===== src/rtl/exmem_pipe_reg.sv =====
// EX/MEM pipeline register with stall hold, flush-to-bubble and optional stall/bubble statistics.
// Define EXMEM_PIPE_STATS_EN to compile in the saturating stall_cnt_o/bubble_cnt_o counters.
module exmem_pipe_reg #(
   parameter int DATA_W = 32,
   parameter int NUM_CH = 4,
   parameter int RD_W   = 5,
   parameter int CNT_W  = 16
) (
   input  logic                     clk,
   input  logic                     reset,
   input  logic                     stall_i,
   input  logic                     flush_i,
   input  logic                     valid_i,
   input  logic [DATA_W-1:0]        instr_i,
   input  logic                     regw_i,
   input  logic [RD_W-1:0]          rd_i,
   input  logic [NUM_CH*DATA_W-1:0] data_i,
`ifdef EXMEM_PIPE_STATS_EN
   output logic [CNT_W-1:0]         stall_cnt_o,
   output logic [CNT_W-1:0]         bubble_cnt_o,
`endif
   output logic                     valid_o,
   output logic [DATA_W-1:0]        instr_o,
   output logic                     regw_o,
   output logic [RD_W-1:0]          rd_o,
   output logic [NUM_CH*DATA_W-1:0] data_o
);

   logic                     valid_q, valid_d;
   logic [DATA_W-1:0]        instr_q, instr_d;
   logic                     regw_q, regw_d;
   logic [RD_W-1:0]          rd_q, rd_d;
   logic [NUM_CH*DATA_W-1:0] data_q, data_d;

   // Flush wins over stall; a flush leaves the payload lanes untouched since the bubble ignores them.
   always_comb begin
      valid_d = valid_q;
      instr_d = instr_q;
      regw_d  = regw_q;
      rd_d    = rd_q;
      data_d  = data_q;
      if (flush_i) begin
         valid_d = 1'b0;
         instr_d = '0;
         regw_d  = 1'b0;
         rd_d    = '0;
      end else if (!stall_i) begin
         valid_d = valid_i;
         instr_d = valid_i ? instr_i : '0;
         regw_d  = regw_i & valid_i;
         rd_d    = valid_i ? rd_i : '0;
         data_d  = data_i;
      end
   end

   always_ff @(posedge clk) begin
      if (reset) begin
         valid_q <= 1'b0;
         instr_q <= '0;
         regw_q  <= 1'b0;
         rd_q    <= '0;
         data_q  <= '0;
      end else begin
         valid_q <= valid_d;
         instr_q <= instr_d;
         regw_q  <= regw_d;
         rd_q    <= rd_d;
         data_q  <= data_d;
      end
   end

   assign valid_o = valid_q;
   assign instr_o = instr_q;
   assign regw_o  = regw_q;
   assign rd_o    = rd_q;
   assign data_o  = data_q;

`ifdef EXMEM_PIPE_STATS_EN
   logic [CNT_W-1:0] stall_cnt_q, stall_cnt_d;
   logic [CNT_W-1:0] bubble_cnt_q, bubble_cnt_d;

   // A bubble is captured by any flush, or by a load of an invalid instruction; both counters saturate.
   always_comb begin
      stall_cnt_d  = stall_cnt_q;
      bubble_cnt_d = bubble_cnt_q;
      if (stall_i && !flush_i && (stall_cnt_q != '1))
         stall_cnt_d = stall_cnt_q + CNT_W'(1);
      if ((flush_i || (!stall_i && !valid_i)) && (bubble_cnt_q != '1))
         bubble_cnt_d = bubble_cnt_q + CNT_W'(1);
   end

   always_ff @(posedge clk) begin
      if (reset) begin
         stall_cnt_q  <= '0;
         bubble_cnt_q <= '0;
      end else begin
         stall_cnt_q  <= stall_cnt_d;
         bubble_cnt_q <= bubble_cnt_d;
      end
   end

   assign stall_cnt_o  = stall_cnt_q;
   assign bubble_cnt_o = bubble_cnt_q;
`endif

endmodule


===== config.mk =====
export PLATFORM = ihp-sg13g2
export DESIGN_NAME = exmem_pipe_reg
export DESIGN_NICKNAME = d
export VERILOG_FILES = /design/src/rtl/exmem_pipe_reg.sv
export SDC_FILE = /design/constraint.sdc
export NUM_CORES = 1
export LEC_CHECK = 0
export ABC_AREA = 1
export ABC_CLOCK_PERIOD_IN_PS = 1900
export BUFFER_PORTS_ARGS = -buffer_cell sg13g2_buf_4
export CAP_MARGIN = 25
export CORE_ASPECT_RATIO = 0.6
export CORE_MARGIN = 20
export CORE_UTILIZATION = 45
export DETAILED_ROUTE_END_ITERATION = 8
export PLACE_DENSITY = 0.78
export SYNTH_ARGS = -nofsm -noshare
export SYNTH_HDL_FRONTEND = slang
export SYNTH_SLANG_ARGS = --single-unit

===== constraint.sdc =====
create_clock -name clk -period 1.9 [get_ports clk]
set_clock_uncertainty 0.2 [all_clocks]
set_input_delay 0.095 -clock clk [delete_from_list [all_inputs] [get_ports clk]]
set_output_delay 0.095 -clock clk [all_outputs]
set_load 0.05 [all_outputs]

-- Word level (Yosys, flattened, before mapping)
Cells that the tools add are included.
- flip-flop bits (word level): 167
- memories kept: 0
- bits in latches: 0
- memory bits (read-only): 0
- memory bits (writable): 0
- output and inout port bits: 167
- bits of input ports: 171
- word-level logic and storage cells: 12
- shift-type cells: 0
- div/mod/pow operators: 0
- magnitude comparators: 0
- equality and inequality tests: 0
- multipliers: 0
- bitwise operators: 3
- $add $sub $neg: 0
- reductions and logical operators: 2
- multiplexer cells: 2
- operators with widths (kind ; number):
    two-way mux 32 bit ; 1
    two-way mux 5 bit ; 1
    NOT 1 bit ; 2
    AND reduction 2 bit ; 1
    OR reduction 2 bit ; 1
    AND 1 bit ; 1

-- Depth between registers and ports, before layout
Gate-level depths: netlist (run 1).
- word-level depth: 2
- gate-level depth with buffers: 8
- gate-level depth less buffers: 4

-- Least setup slack after synthesis (run 1)
Ideal clock, no wire load.
- path type: input -> register
- start: input stall_i
- end: register data_q[10], in the netlist data_o[10]
- cell stages on the path: 8
- setup time: 0.120 ns
- slack: 0.981 ns
- path buffers: 4
- arrival time: 0.599 ns
- required time: 1.580 ns
- path through: buf_8 nor2_2 buf_8 buf_16 buf_16 nand2_2 nand2_2 nor2_2
- word-level cells in the longest chain between the ends: 2
- RTL lines (item ; RTL line ; source):
    from (decl) ; 11 ; input logic stall_i,
    NOT 1 bit (no line) ; - ;
    AND reduction 2 bit (no line) ; - ;
    to (signal assigned) ; 68 ; data_q <= data_d;
    to (decl) ; 33 ; logic [NUM_CH*DATA_W-1:0] data_q, data_d;
Every way passes these cells.
A chain may end at the register's enable or synchronous reset.

-- Final worst setup path (run 1)
- start: input valid_i
- end: register instr_q[0], in the netlist instr_o[0]
- word-level cells in the longest chain between the ends: 1
- RTL lines (item ; RTL line ; source):
    from (decl) ; 13 ; input logic valid_i,
    two-way mux 32 bit ; 49 ; instr_d = valid_i ? instr_i : '0;
    to (signal assigned) ; 65 ; instr_q <= instr_d;
    to (decl) ; 30 ; logic [DATA_W-1:0] instr_q, instr_d;
Every way passes these cells.

==> results by group, run 1 <==
Routing
  • Vias: slightly below 9000
  • Final ANT Viol Nets: 0
  • Drt drc: 0
  • WL Metal2: ~27000 um
  • DRT Wirelength: 46840 um
  • Routed length per placed instance: approximately 26 um
  • Initial DRT Pass Iterations: 5
  • Metal3 routed WL: between 15000 and 20000 um
  • DRT iter0 DRCs: ~470
  • Metal4 wire len: around 1900 um
  • Via density: about 4.9

Yosys
  • Most common cell in the synthesized netlist: nand2_2
  • Seq/Total Area, Yosys: 0.5079
  • Mapped Area: around 16000 um2
  • Gate Count Post-Synth: around 990
  • Leading area contributor after synthesis: dfrbpq_1
  • Post-synth cell types: 16
  • Avg Cell Area, Syn: around 16 um2
  • Ys flop type: dfrbpq_1
  • Share of the synthesized area in the top cell type: 0.5079
  • Warnings from Yosys: 1
  • Most frequent cells after synthesis: 200 x nand2_2, 167 x dfrbpq_1, 156 x nor2_1
  • Synth top area cells: dfrbpq_1 51%, nand2_2 14%, nor2_1 7.0%
  • #FFs+latches synth: about 170

Layout
  • Multi-input combinational cell area: 5813 um2
  • FF/Latch Area: around 8200 um2
  • N_diodes: 0
  • Fillers: approximately 1400
  • Final #Nets: 1973
  • Post-layout util: 0.7646
  • Synthesis-to-finish area growth: 66.25%
  • Share of cells above drive strength 1: 0.3879

CTS
  • Worst-Skew Late Latency: between 0.3 and 0.4 ns
  • PostCTS Resize Cnt: 0
  • Clk pin slew, worst setup/hold paths: 0.03 ns
  • CTS buffer count: just under 50
  • Htree depth: 5
  • # clock sinks: 167
  • CTS tree: built
  • CTS max path bufs: 3
  • Clock root buffer: buf_8

Pwr
  • Max VDD drop: 8.048 mV
  • P_leak: 817.0 nW
  • Total power draw: around 10 mW
  • PwrDens: about 390 nW/um2

Floorplanning
  • Initial core utilization: 0.4599
  • Placement Rows: 38
  • Die area: roughly 53000 um2
  • Height of the chip: roughly 190 um
  • Placeable Area: approximately 35000 um2
  • Tap cells: 0
  • IO Count: 338
  • Die X: ~280 um

Global route
  • First-pass GRT wire length: 69130 um
  • Maximum number of pins on one net before global-route repair: 17
  • Number of global-route vias before repair: a little over 9000
  • GRT overflow: 0
  • Initial antenna violation count: 0
  • Total GRT Usage: 0.1157

Setup path
  • Most frequent CP cell: buf_1
  • Max incr delay on CP: 0.43 ns
  • Worst Path Arrival: 1.77 ns
  • Setup CP Type: in2reg
  • WP buf/inv: 6
  • Crit-path cells: buf_4 > buf_1 > buf_1 > buf_1 > nand3_1 > dlygate4sd3_1 > a21oi_1 > dlygate4sd3_1
  • FF-to-FF setup slack: between 0.7 and 0.8 ns
  • Data required, critical path: around 2.0 ns
  • Worst Setup End Kind: flip-flop
  • Critical path's top delay family: buffers and inverters
  • Startpoint types: primary input
  • Max FO, Critical Path: 8
  • Slowest cell on the critical path: dlygate4sd3_1

Placement
  • Half-perimeter wire length after placement: slightly above 30000 um
  • GPL Wtd Cong: 0.5845
  • Buffers on Ports: 337
  • Place WS: 0.4508 ns

Timing
  • Final worst path period need: 1.707 ns
  • Max Freq: about 590 MHz
  • Max-slew violations: 0
  • Slew margin rel.: 0.8797
  • Worst hold slack: 0.001354 ns
  • Sum Neg Setup Slack: 0 ns
  • Max-fanout violation count: 1
  • Worst setup margin: about 0.19 ns
  • Hold Vio Cnt, Final: 0
  • Period Utilization, post-route: 0.8987
  • RSZ-0062 raised after global routing: no
  • Slew @ Worst Pin: approximately 0.30 ns
  • Final setup vio count: 0

Worst hold path
  • Hold Path Class: in2reg

Outcome
  • Violated checks: max-fanout violations
  • Status: finished, violations left

Job
  • Max Cap Violations: 0
layer usage:
metal   GRT usage  share of wire  vias up
Metal4   0.007241          0.041        4
Metal3     0.1580           0.38      270
Metal1          -              -     4515
Metal2     0.3187           0.58     3982
Metal5          0        0.00081        -
placed cells by master (no fill, tap or decap), drive strengths merged:
master,netlist,final
inv,130,137
dfrbpq,167,167
nand2b,1,1
nand3,38,38
tiehi,1,167
dlygate4sd3,0,224
nor2,257,257
a21oi,39,39
buf,60,481
nand2,296,296
registers in the layout (all words and copies together), names as in the netlist:
signal	flops
data_o	128
valid_o	1
regw_o	1
rd_o	5
instr_o	32
report_power, final:
group / internal, mW / total (mW) / switching, mW
Clock: 2.51 / 3.73 / 1.22
Combinational: 0.751 / 1.59 / 0.836
Sequential: 4.98 / 5.06 / 0.0740
through the flow:
stage               cell area, um2  cells
finish                       26780   1807
global route                 26780   1807
CTS                          26780   1807
detailed placement           21580   1527
global placement             21580   1527
floorplan                    17310   1155
what timing repair did:
action	in CTS	in global routing
hold buffers	224	0
setup buffers	0	0
endpoints found under the hold margin	166	0
cell type report:
cell class,instances,share of cell area
tie cells,167,0.04526
inverters,130,0.02656
clock inverters,7,0.001423
multi-input cells,631,0.2171
flip-flops and latches,167,0.3055
clock buffers,49,0.05617
repair buffers,656,0.3480
path summary, 6_finish.rpt:
check,startpoint,to,cells after the start
worst max-delay path,valid_i,instr_o[0],8
worst min-delay path,flush_i,data_o[40],6
worst max register to register,instr_o[0],instr_o[0],3
worst min register to register,instr_o[20],instr_o[20],2
kinds of logic after synthesis:
kind of cell,count (synthesis),synth area share
DFF,167,0.5079
AOI/OAI and AO/OA,39,0.02196
other,1,0.0004506
buffers and inverters,190,0.1308
and+or+nand+nor,592,0.3389
tightest hold or removal path, delay by kind of cell:
family                 cells  cell delay (ns)
buffers and inverters      2             0.18
and+or+nand+nor            4             0.22
No activity file was read; power rests on OpenSTA's default activity.
==> inputs of run 2 (changes only) <==
--- a/config.mk
+++ b/config.mk
@@ -14,6 +14,7 @@
 export CORE_UTILIZATION = 45
 export DETAILED_ROUTE_END_ITERATION = 8
 export PLACE_DENSITY = 0.78
+export SETUP_SLACK_MARGIN = 0.2
 export SYNTH_ARGS = -nofsm -noshare
 export SYNTH_HDL_FRONTEND = slang
 export SYNTH_SLANG_ARGS = --single-unit
==> run 2 against run 1 <==
  * The flow still finishes with violations (max-fanout violations)
  * Register-to-register slack about the same
  * First-iteration DRC count decreased by 0.64%
  * Via count decreased by 0.11%
  * Highest routed layer unchanged
  * Sequential power about the same
  * Sequential share of layout area about the same
  * Global-route usage unchanged
  * Largest cell class unchanged
  * Total power about the same
  * Cell count unchanged
  * Fmax increased by 3.3%
  * Critical path type unchanged
==> results by group, run 2 (synthesis results as in run 1) <==
Worst hold path
  • Hold Path End: data_o[40]
  • Hold Path Cell Cnt: 6
  • Hold Path Class: in2reg
  • Hold_sp: flush_i

Routing
  • Initial DRT Pass Iterations: 5
  • Final ANT Viol Nets: 0
  • DRT Wirelength: roughly 47000 um
  • Vias: ~8800
  • Via density: between 4 and 5
  • Routed length per placed instance: around 26 um
  • DRT iter0 DRCs: 465
  • Drt drc: 0

Layout
  • Synthesis-to-finish area growth: 66.27%
  • Final cell count without fillers: roughly 1800
  • Max FFs per register: between 100 and 150
  • Multi-input combinational cell area: between 5000 and 6000 um2
  • Most frequent cells in the layout: 340 x buf_4, 224 x dlygate4sd3_1, 200 x nand2_2
  • Most common cell after layout, fill and taps aside: buf_4
  • Post-route cell area: 26780 um2
  • FF/Latch Area: approximately 8200 um2
  • N_diodes: 0
  • Final #Nets: slightly below 2000
  • Fillers: 1350
  • Share of cells above drive strength 1: 0.3885

Pwr
  • PwrDens: between 300 and 400 nW/um2
  • Sw Ratio: 0.2057
  • Clock share of power: 0.360
  • Psw: 2.134 mW
  • Sequential share of power: 0.487
  • Part of the power in combinational logic: 0.153
  • Max VDD drop: about 8 mV
  • Cell-internal power: 8.240 mW
  • P_leak: 817.0 nW

Global route
  • GRT Metal4 Usage: 0.007241
  • Maximum number of pins on one net before global-route repair: 17
  • Number of global-route vias before repair: just over 9000
  • GRT busiest layer: Metal2
  • GRT overflow: 0
  • GR Util Metal3: 0.1580
  • Total GRT Usage: 0.1157
  • Metal2 Usage GRT: 0.3187
  • Initial antenna violation count: 0
  • First-pass GRT wire length: between 60000 and 70000 um

CTS
  • CTS max path bufs: 3
  • Clock root buffer: buf_8
  • # clock sinks: around 170
  • CTS buffer count: between 40 and 50
  • Htree depth: 5
  • Worst-Skew Late Latency: 0.37 ns
  • CTS tree: built
  • Clk pin slew, worst setup/hold paths: approximately 0.03 ns

Floorplanning
  • Initial core utilization: 0.4599
  • Tap cells: 0
  • Placeable Area: about 35000 um2
  • IO Count: between 300 and 400
  • Placement Rows: 38
  • Die X: about 280 um
  • Die area: roughly 53000 um2
  • Height of the chip: between 150 and 200 um

Setup path
  • Reg2Reg Depth: 3
  • Setup CP Type: in2reg
  • FF-to-FF setup slack: between 0.7 and 0.8 ns
  • Worst Setup End Kind: flip-flop
  • Max FO, Critical Path: 8
  • RR Endpoint: instr_o[0]
  • Worst r2r src: instr_o[0]
  • Worst Path Arrival: roughly 1.7 ns
  • Data required, critical path: ~2.0 ns
  • Startpoint types: primary input

Placement
  • Cell Area, Placed: 21580 um2
  • Half-perimeter wire length after placement: about 31000 um
  • GPL Wtd Cong: approximately 0.58
  • Buffers on Ports: 337
  • Placed cells: about 1500

Job
  • Max Cap Violations: 0

Timing
  • Final worst path period need: between 1.5 and 2 ns
  • Slew @ Worst Pin: around 0.3 ns
  • Slew margin rel.: 0.8799
  • Worst hold slack: 0.0009674 ns
  • Max Freq: 605.1 MHz
  • Max-fanout violation count: 1
  • Final setup vio count: 0
  • Max-slew violations: 0
  • Period Utilization, post-route: 0.8698
  • RSZ-0062 raised after global routing: no
  • Hold Vio Cnt, Final: 0
  • Sum Neg Setup Slack: 0 ns

Outcome
  • Violated checks: max-fanout violations
  • Status: finished, violations left
## run 2: critical path: stages
cell           delay (ns)
buf_4                0.08
buf_1                0.14
buf_1                0.16
buf_2                0.16
nand3_1              0.11
dlygate4sd3_1        0.43
a21oi_1              0.12
dlygate4sd3_1        0.41
## run 2: worst max-delay path by stage
stage / startpoint / end / slack (ns) / cells past startpoint
2_1_floorplan: stall_i / data_o[10] / 0.98 / 8
3_3_place_gp: stall_i / data_o[8] / 0.51 / 8
3_5_place_dp: stall_i / data_o[12] / 0.45 / 8
4_1_cts: valid_i / instr_o[0] / 0.39 / 8
5_1_grt: valid_i / instr_o[0] / 0.22 / 8
6_report: valid_i / instr_o[0] / 0.25 / 8
## run 2: final cells by class
class / count / area share
clock buffer: 49 / 0.05616
clock inverter: 7 / 0.001423
inverter: 130 / 0.02656
multi-input combinational: 631 / 0.2171
sequential: 167 / 0.3055
tie: 167 / 0.04525
timing repair buffer: 656 / 0.3481
## run 2: power groups by stage
stage	sequential [mW]	clock, mW	combinational [mW]
after floorplan	5.37	0	0.526
after global placement	5.09	0	1.24
after detailed placement	5.09	0	1.26
after CTS	5.05	3.73	1.55
after global routing	5.07	3.93	1.68
final	5.06	3.73	1.59
## run 2: metal layers
metal	up-vias	routed length [um]
Metal2	3968	27130
Metal4	2	2078
Metal1	4515	-
Metal5	-	35
Metal3	276	17560
## run 2: stage by stage
stage,util,setup WS (ns),power (mW)
floorplan,-,0.9808,5.894
global placement,0.6161,0.5144,6.330
detailed placement,0.6161,0.4508,6.354
CTS,0.7646,0.3871,10.33
global route,0.7647,0.2211,10.68
finish,0.7647,0.2475,10.38
## run 2: what timing repair did
action / 4_1_cts / 5_1_grt
hold buffers: 224 / 0
gates resized for setup: 0 / 1
hold endpoints to repair: 166 / 0
setup buffers: 0 / 0
setup endpoints to repair: 0 / 1
==> inputs of run 3 (changes only) <==
--- a/config.mk
+++ b/config.mk
@@ -10,10 +10,10 @@
 export BUFFER_PORTS_ARGS = -buffer_cell sg13g2_buf_4
 export CAP_MARGIN = 25
 export CORE_ASPECT_RATIO = 0.6
-export CORE_MARGIN = 20
-export CORE_UTILIZATION = 45
+export CORE_MARGIN = 24
+export CORE_UTILIZATION = 56
 export DETAILED_ROUTE_END_ITERATION = 8
-export PLACE_DENSITY = 0.78
+export PLACE_DENSITY = 0.93
 export SETUP_SLACK_MARGIN = 0.2
 export SYNTH_ARGS = -nofsm -noshare
 export SYNTH_HDL_FRONTEND = slang
==> run 3 against run 2 <==
  * The run still ends with max-fanout violations unresolved
  * Clock power up 3%
  * Worst hold slack better by 0.020 ns
  * Wire length up 36%
  * Total power is 2.2% higher
  * Fmax is 5.2% lower
  * Largest power group unchanged
==> results by group, run 3 (synthesis results as in run 1) <==
Global route
  • Initial antenna violation count: 0
  • GRT Metal4 Usage: 0.03165
  • Number of global-route vias before repair: ~10000
  • GR Util Metal3: 0.2245
  • Metal2 Usage GRT: 0.4792
  • GRT overflow: 0
  • Maximum number of pins on one net before global-route repair: 17
  • GRT busiest layer: Metal2
  • First-pass GRT wire length: 91450 um
  • Total GRT Usage: 0.1744

Floorplanning
  • Placeable Area: about 28000 um2
  • Placement Rows: 34
  • IO Count: around 340
  • Height of the chip: roughly 180 um
  • Die X: around 270 um
  • Die area: ~48000 um2
  • Initial core utilization: 0.5726
  • Tap cells: 0

Routing
  • Drt drc: 0
  • Final ANT Viol Nets: 0
  • Routed length per placed instance: around 35 um
  • Vias: ~10000
  • DRT Wirelength: between 60000 and 70000 um
  • DRT iter0 DRCs: slightly below 1000
  • Initial DRT Pass Iterations: 5
  • Via density: approximately 5.8

Setup path
  • Max FO, Critical Path: 8
  • Setup CP Type: in2reg
  • Data required, critical path: around 1.9 ns
  • Worst Setup End Kind: flip-flop
  • Startpoint types: primary input
  • Worst Path Arrival: approximately 1.8 ns

CTS
  • Htree depth: 5
  • Clk pin slew, worst setup/hold paths: ~0.03 ns
  • Postcts setup bufs: 0
  • Clock root buffer: buf_8
  • CTS max path bufs: 3
  • CTS buffer count: 49
  • Worst-Skew Late Latency: roughly 0.36 ns
  • # clock sinks: between 150 and 200
  • CTS tree: built

Pwr
  • P_leak: between 400 and 500 nW
  • PwrDens: a little under 400 nW/um2
  • Max VDD drop: 7.892 mV

Timing
  • Final setup vio count: 0
  • Worst setup margin: between 0.15 and 0.2 ns
  • Max-fanout violation count: 1
  • Period Utilization, post-route: 0.9172
  • Hold Vio Cnt, Final: 0
  • Final worst path period need: 1.743 ns
  • Max Freq: 573.8 MHz
  • Sum Neg Setup Slack: 0 ns
  • RSZ-0062 raised after global routing: yes
  • Slew @ Worst Pin: about 0.32 ns
  • Slew margin rel.: 0.8720
  • Max-slew violations: 0

Layout
  • N_diodes: 0
  • Max FFs per register: about 130
  • Final #Nets: around 2000
  • Share of cells above drive strength 1: 0.3880
  • Most common cell after layout, fill and taps aside: buf_4
  • Most frequent cells in the layout: 337 x buf_4, 221 x dlygate4sd3_1, 200 x nand2_2
  • Synthesis-to-finish area growth: 65.75%

Placement
  • GPL Wtd Cong: slightly below 0.6
  • Place WS: between 0.5 and 0.6 ns
  • Buffers on Ports: 337
  • Half-perimeter wire length after placement: between 30000 and 40000 um

Worst hold path
  • Hold Path Class: in2reg

Outcome
  • Violated checks: max-fanout violations
  • Status: finished, violations left

Job
  • Max Cap Violations: 0
==> run 3: cell count changes in the layout (fill, tap and decap cells not counted), sizes merged <==
| cell | change |
|---|---|
| dlygate4sd3 | -3 |
==> run 3: power breakdown <==
group / internal, mW / switching, mW
Sequential: 4.98 / 0.0913
Clock: 2.51 / 1.34
Combinational: 0.741 / 0.946
Total: 8.23 / 2.37
==> run 3: path summary, 6_finish.rpt <==
path                                   end       start  cells after the start  slack [ns]
worst max register to register  instr_o[2]  instr_o[2]                      3        0.70
worst max-delay path            instr_o[2]     valid_i                      7        0.16
worst min register to register  instr_o[3]  instr_o[3]                      2        0.12
worst min-delay path            data_o[47]     flush_i                      6        0.02
==> run 3: worst max-delay path, stage by stage <==
cell and delay (ns):
dlygate4sd3_1 0.35, buf_4 0.13, buf_2 0.15, nand3_1 0.12, dlygate4sd3_1 0.41, a21oi_1 0.09
dlygate4sd3_1 0.42
==> run 3: cell type report <==
type,count,area [um2]
Clock inverter,7,38.10
Timing Repair Buffer,653,9239
Tie cell,167,1212
Multi-Input combinational cell,631,5813
Clock buffer,49,1504
Sequential cell,167,8181
Inverter,130,711.2
Fill cell,424,1432
==> run 3: timing repair <==
item / CTS / global route
hold endpoints to repair: 167 / 0
hold buffers: 224 / 0
setup endpoints to repair: 0 / 14
gates resized for setup: 0 / 3
==> run 3: layer usage <==
| layer | wire (um) | vias up |
|---|---|---|
| Metal1 | - | 4504 |
| Metal4 | 7145 | 8 |
| Metal5 | 70 | - |
| Metal3 | 23340 | 854 |
| Metal2 | 33230 | 5106 |
==> run 3: per-stage QoR <==
stage,utilization,instance area [um2],std cells,power [mW],hold slack (ns)
after floorplan,-,17310,1155,5.894,0.007118
after global placement,0.7658,21540,1527,6.324,0.07778
after detailed placement,0.7658,21540,1527,6.357,0.08255
after CTS,0.9507,26740,1807,10.35,0.0007604
after global routing,0.9491,26700,1804,10.83,0.04105
final,0.9491,26700,1804,10.61,0.02074
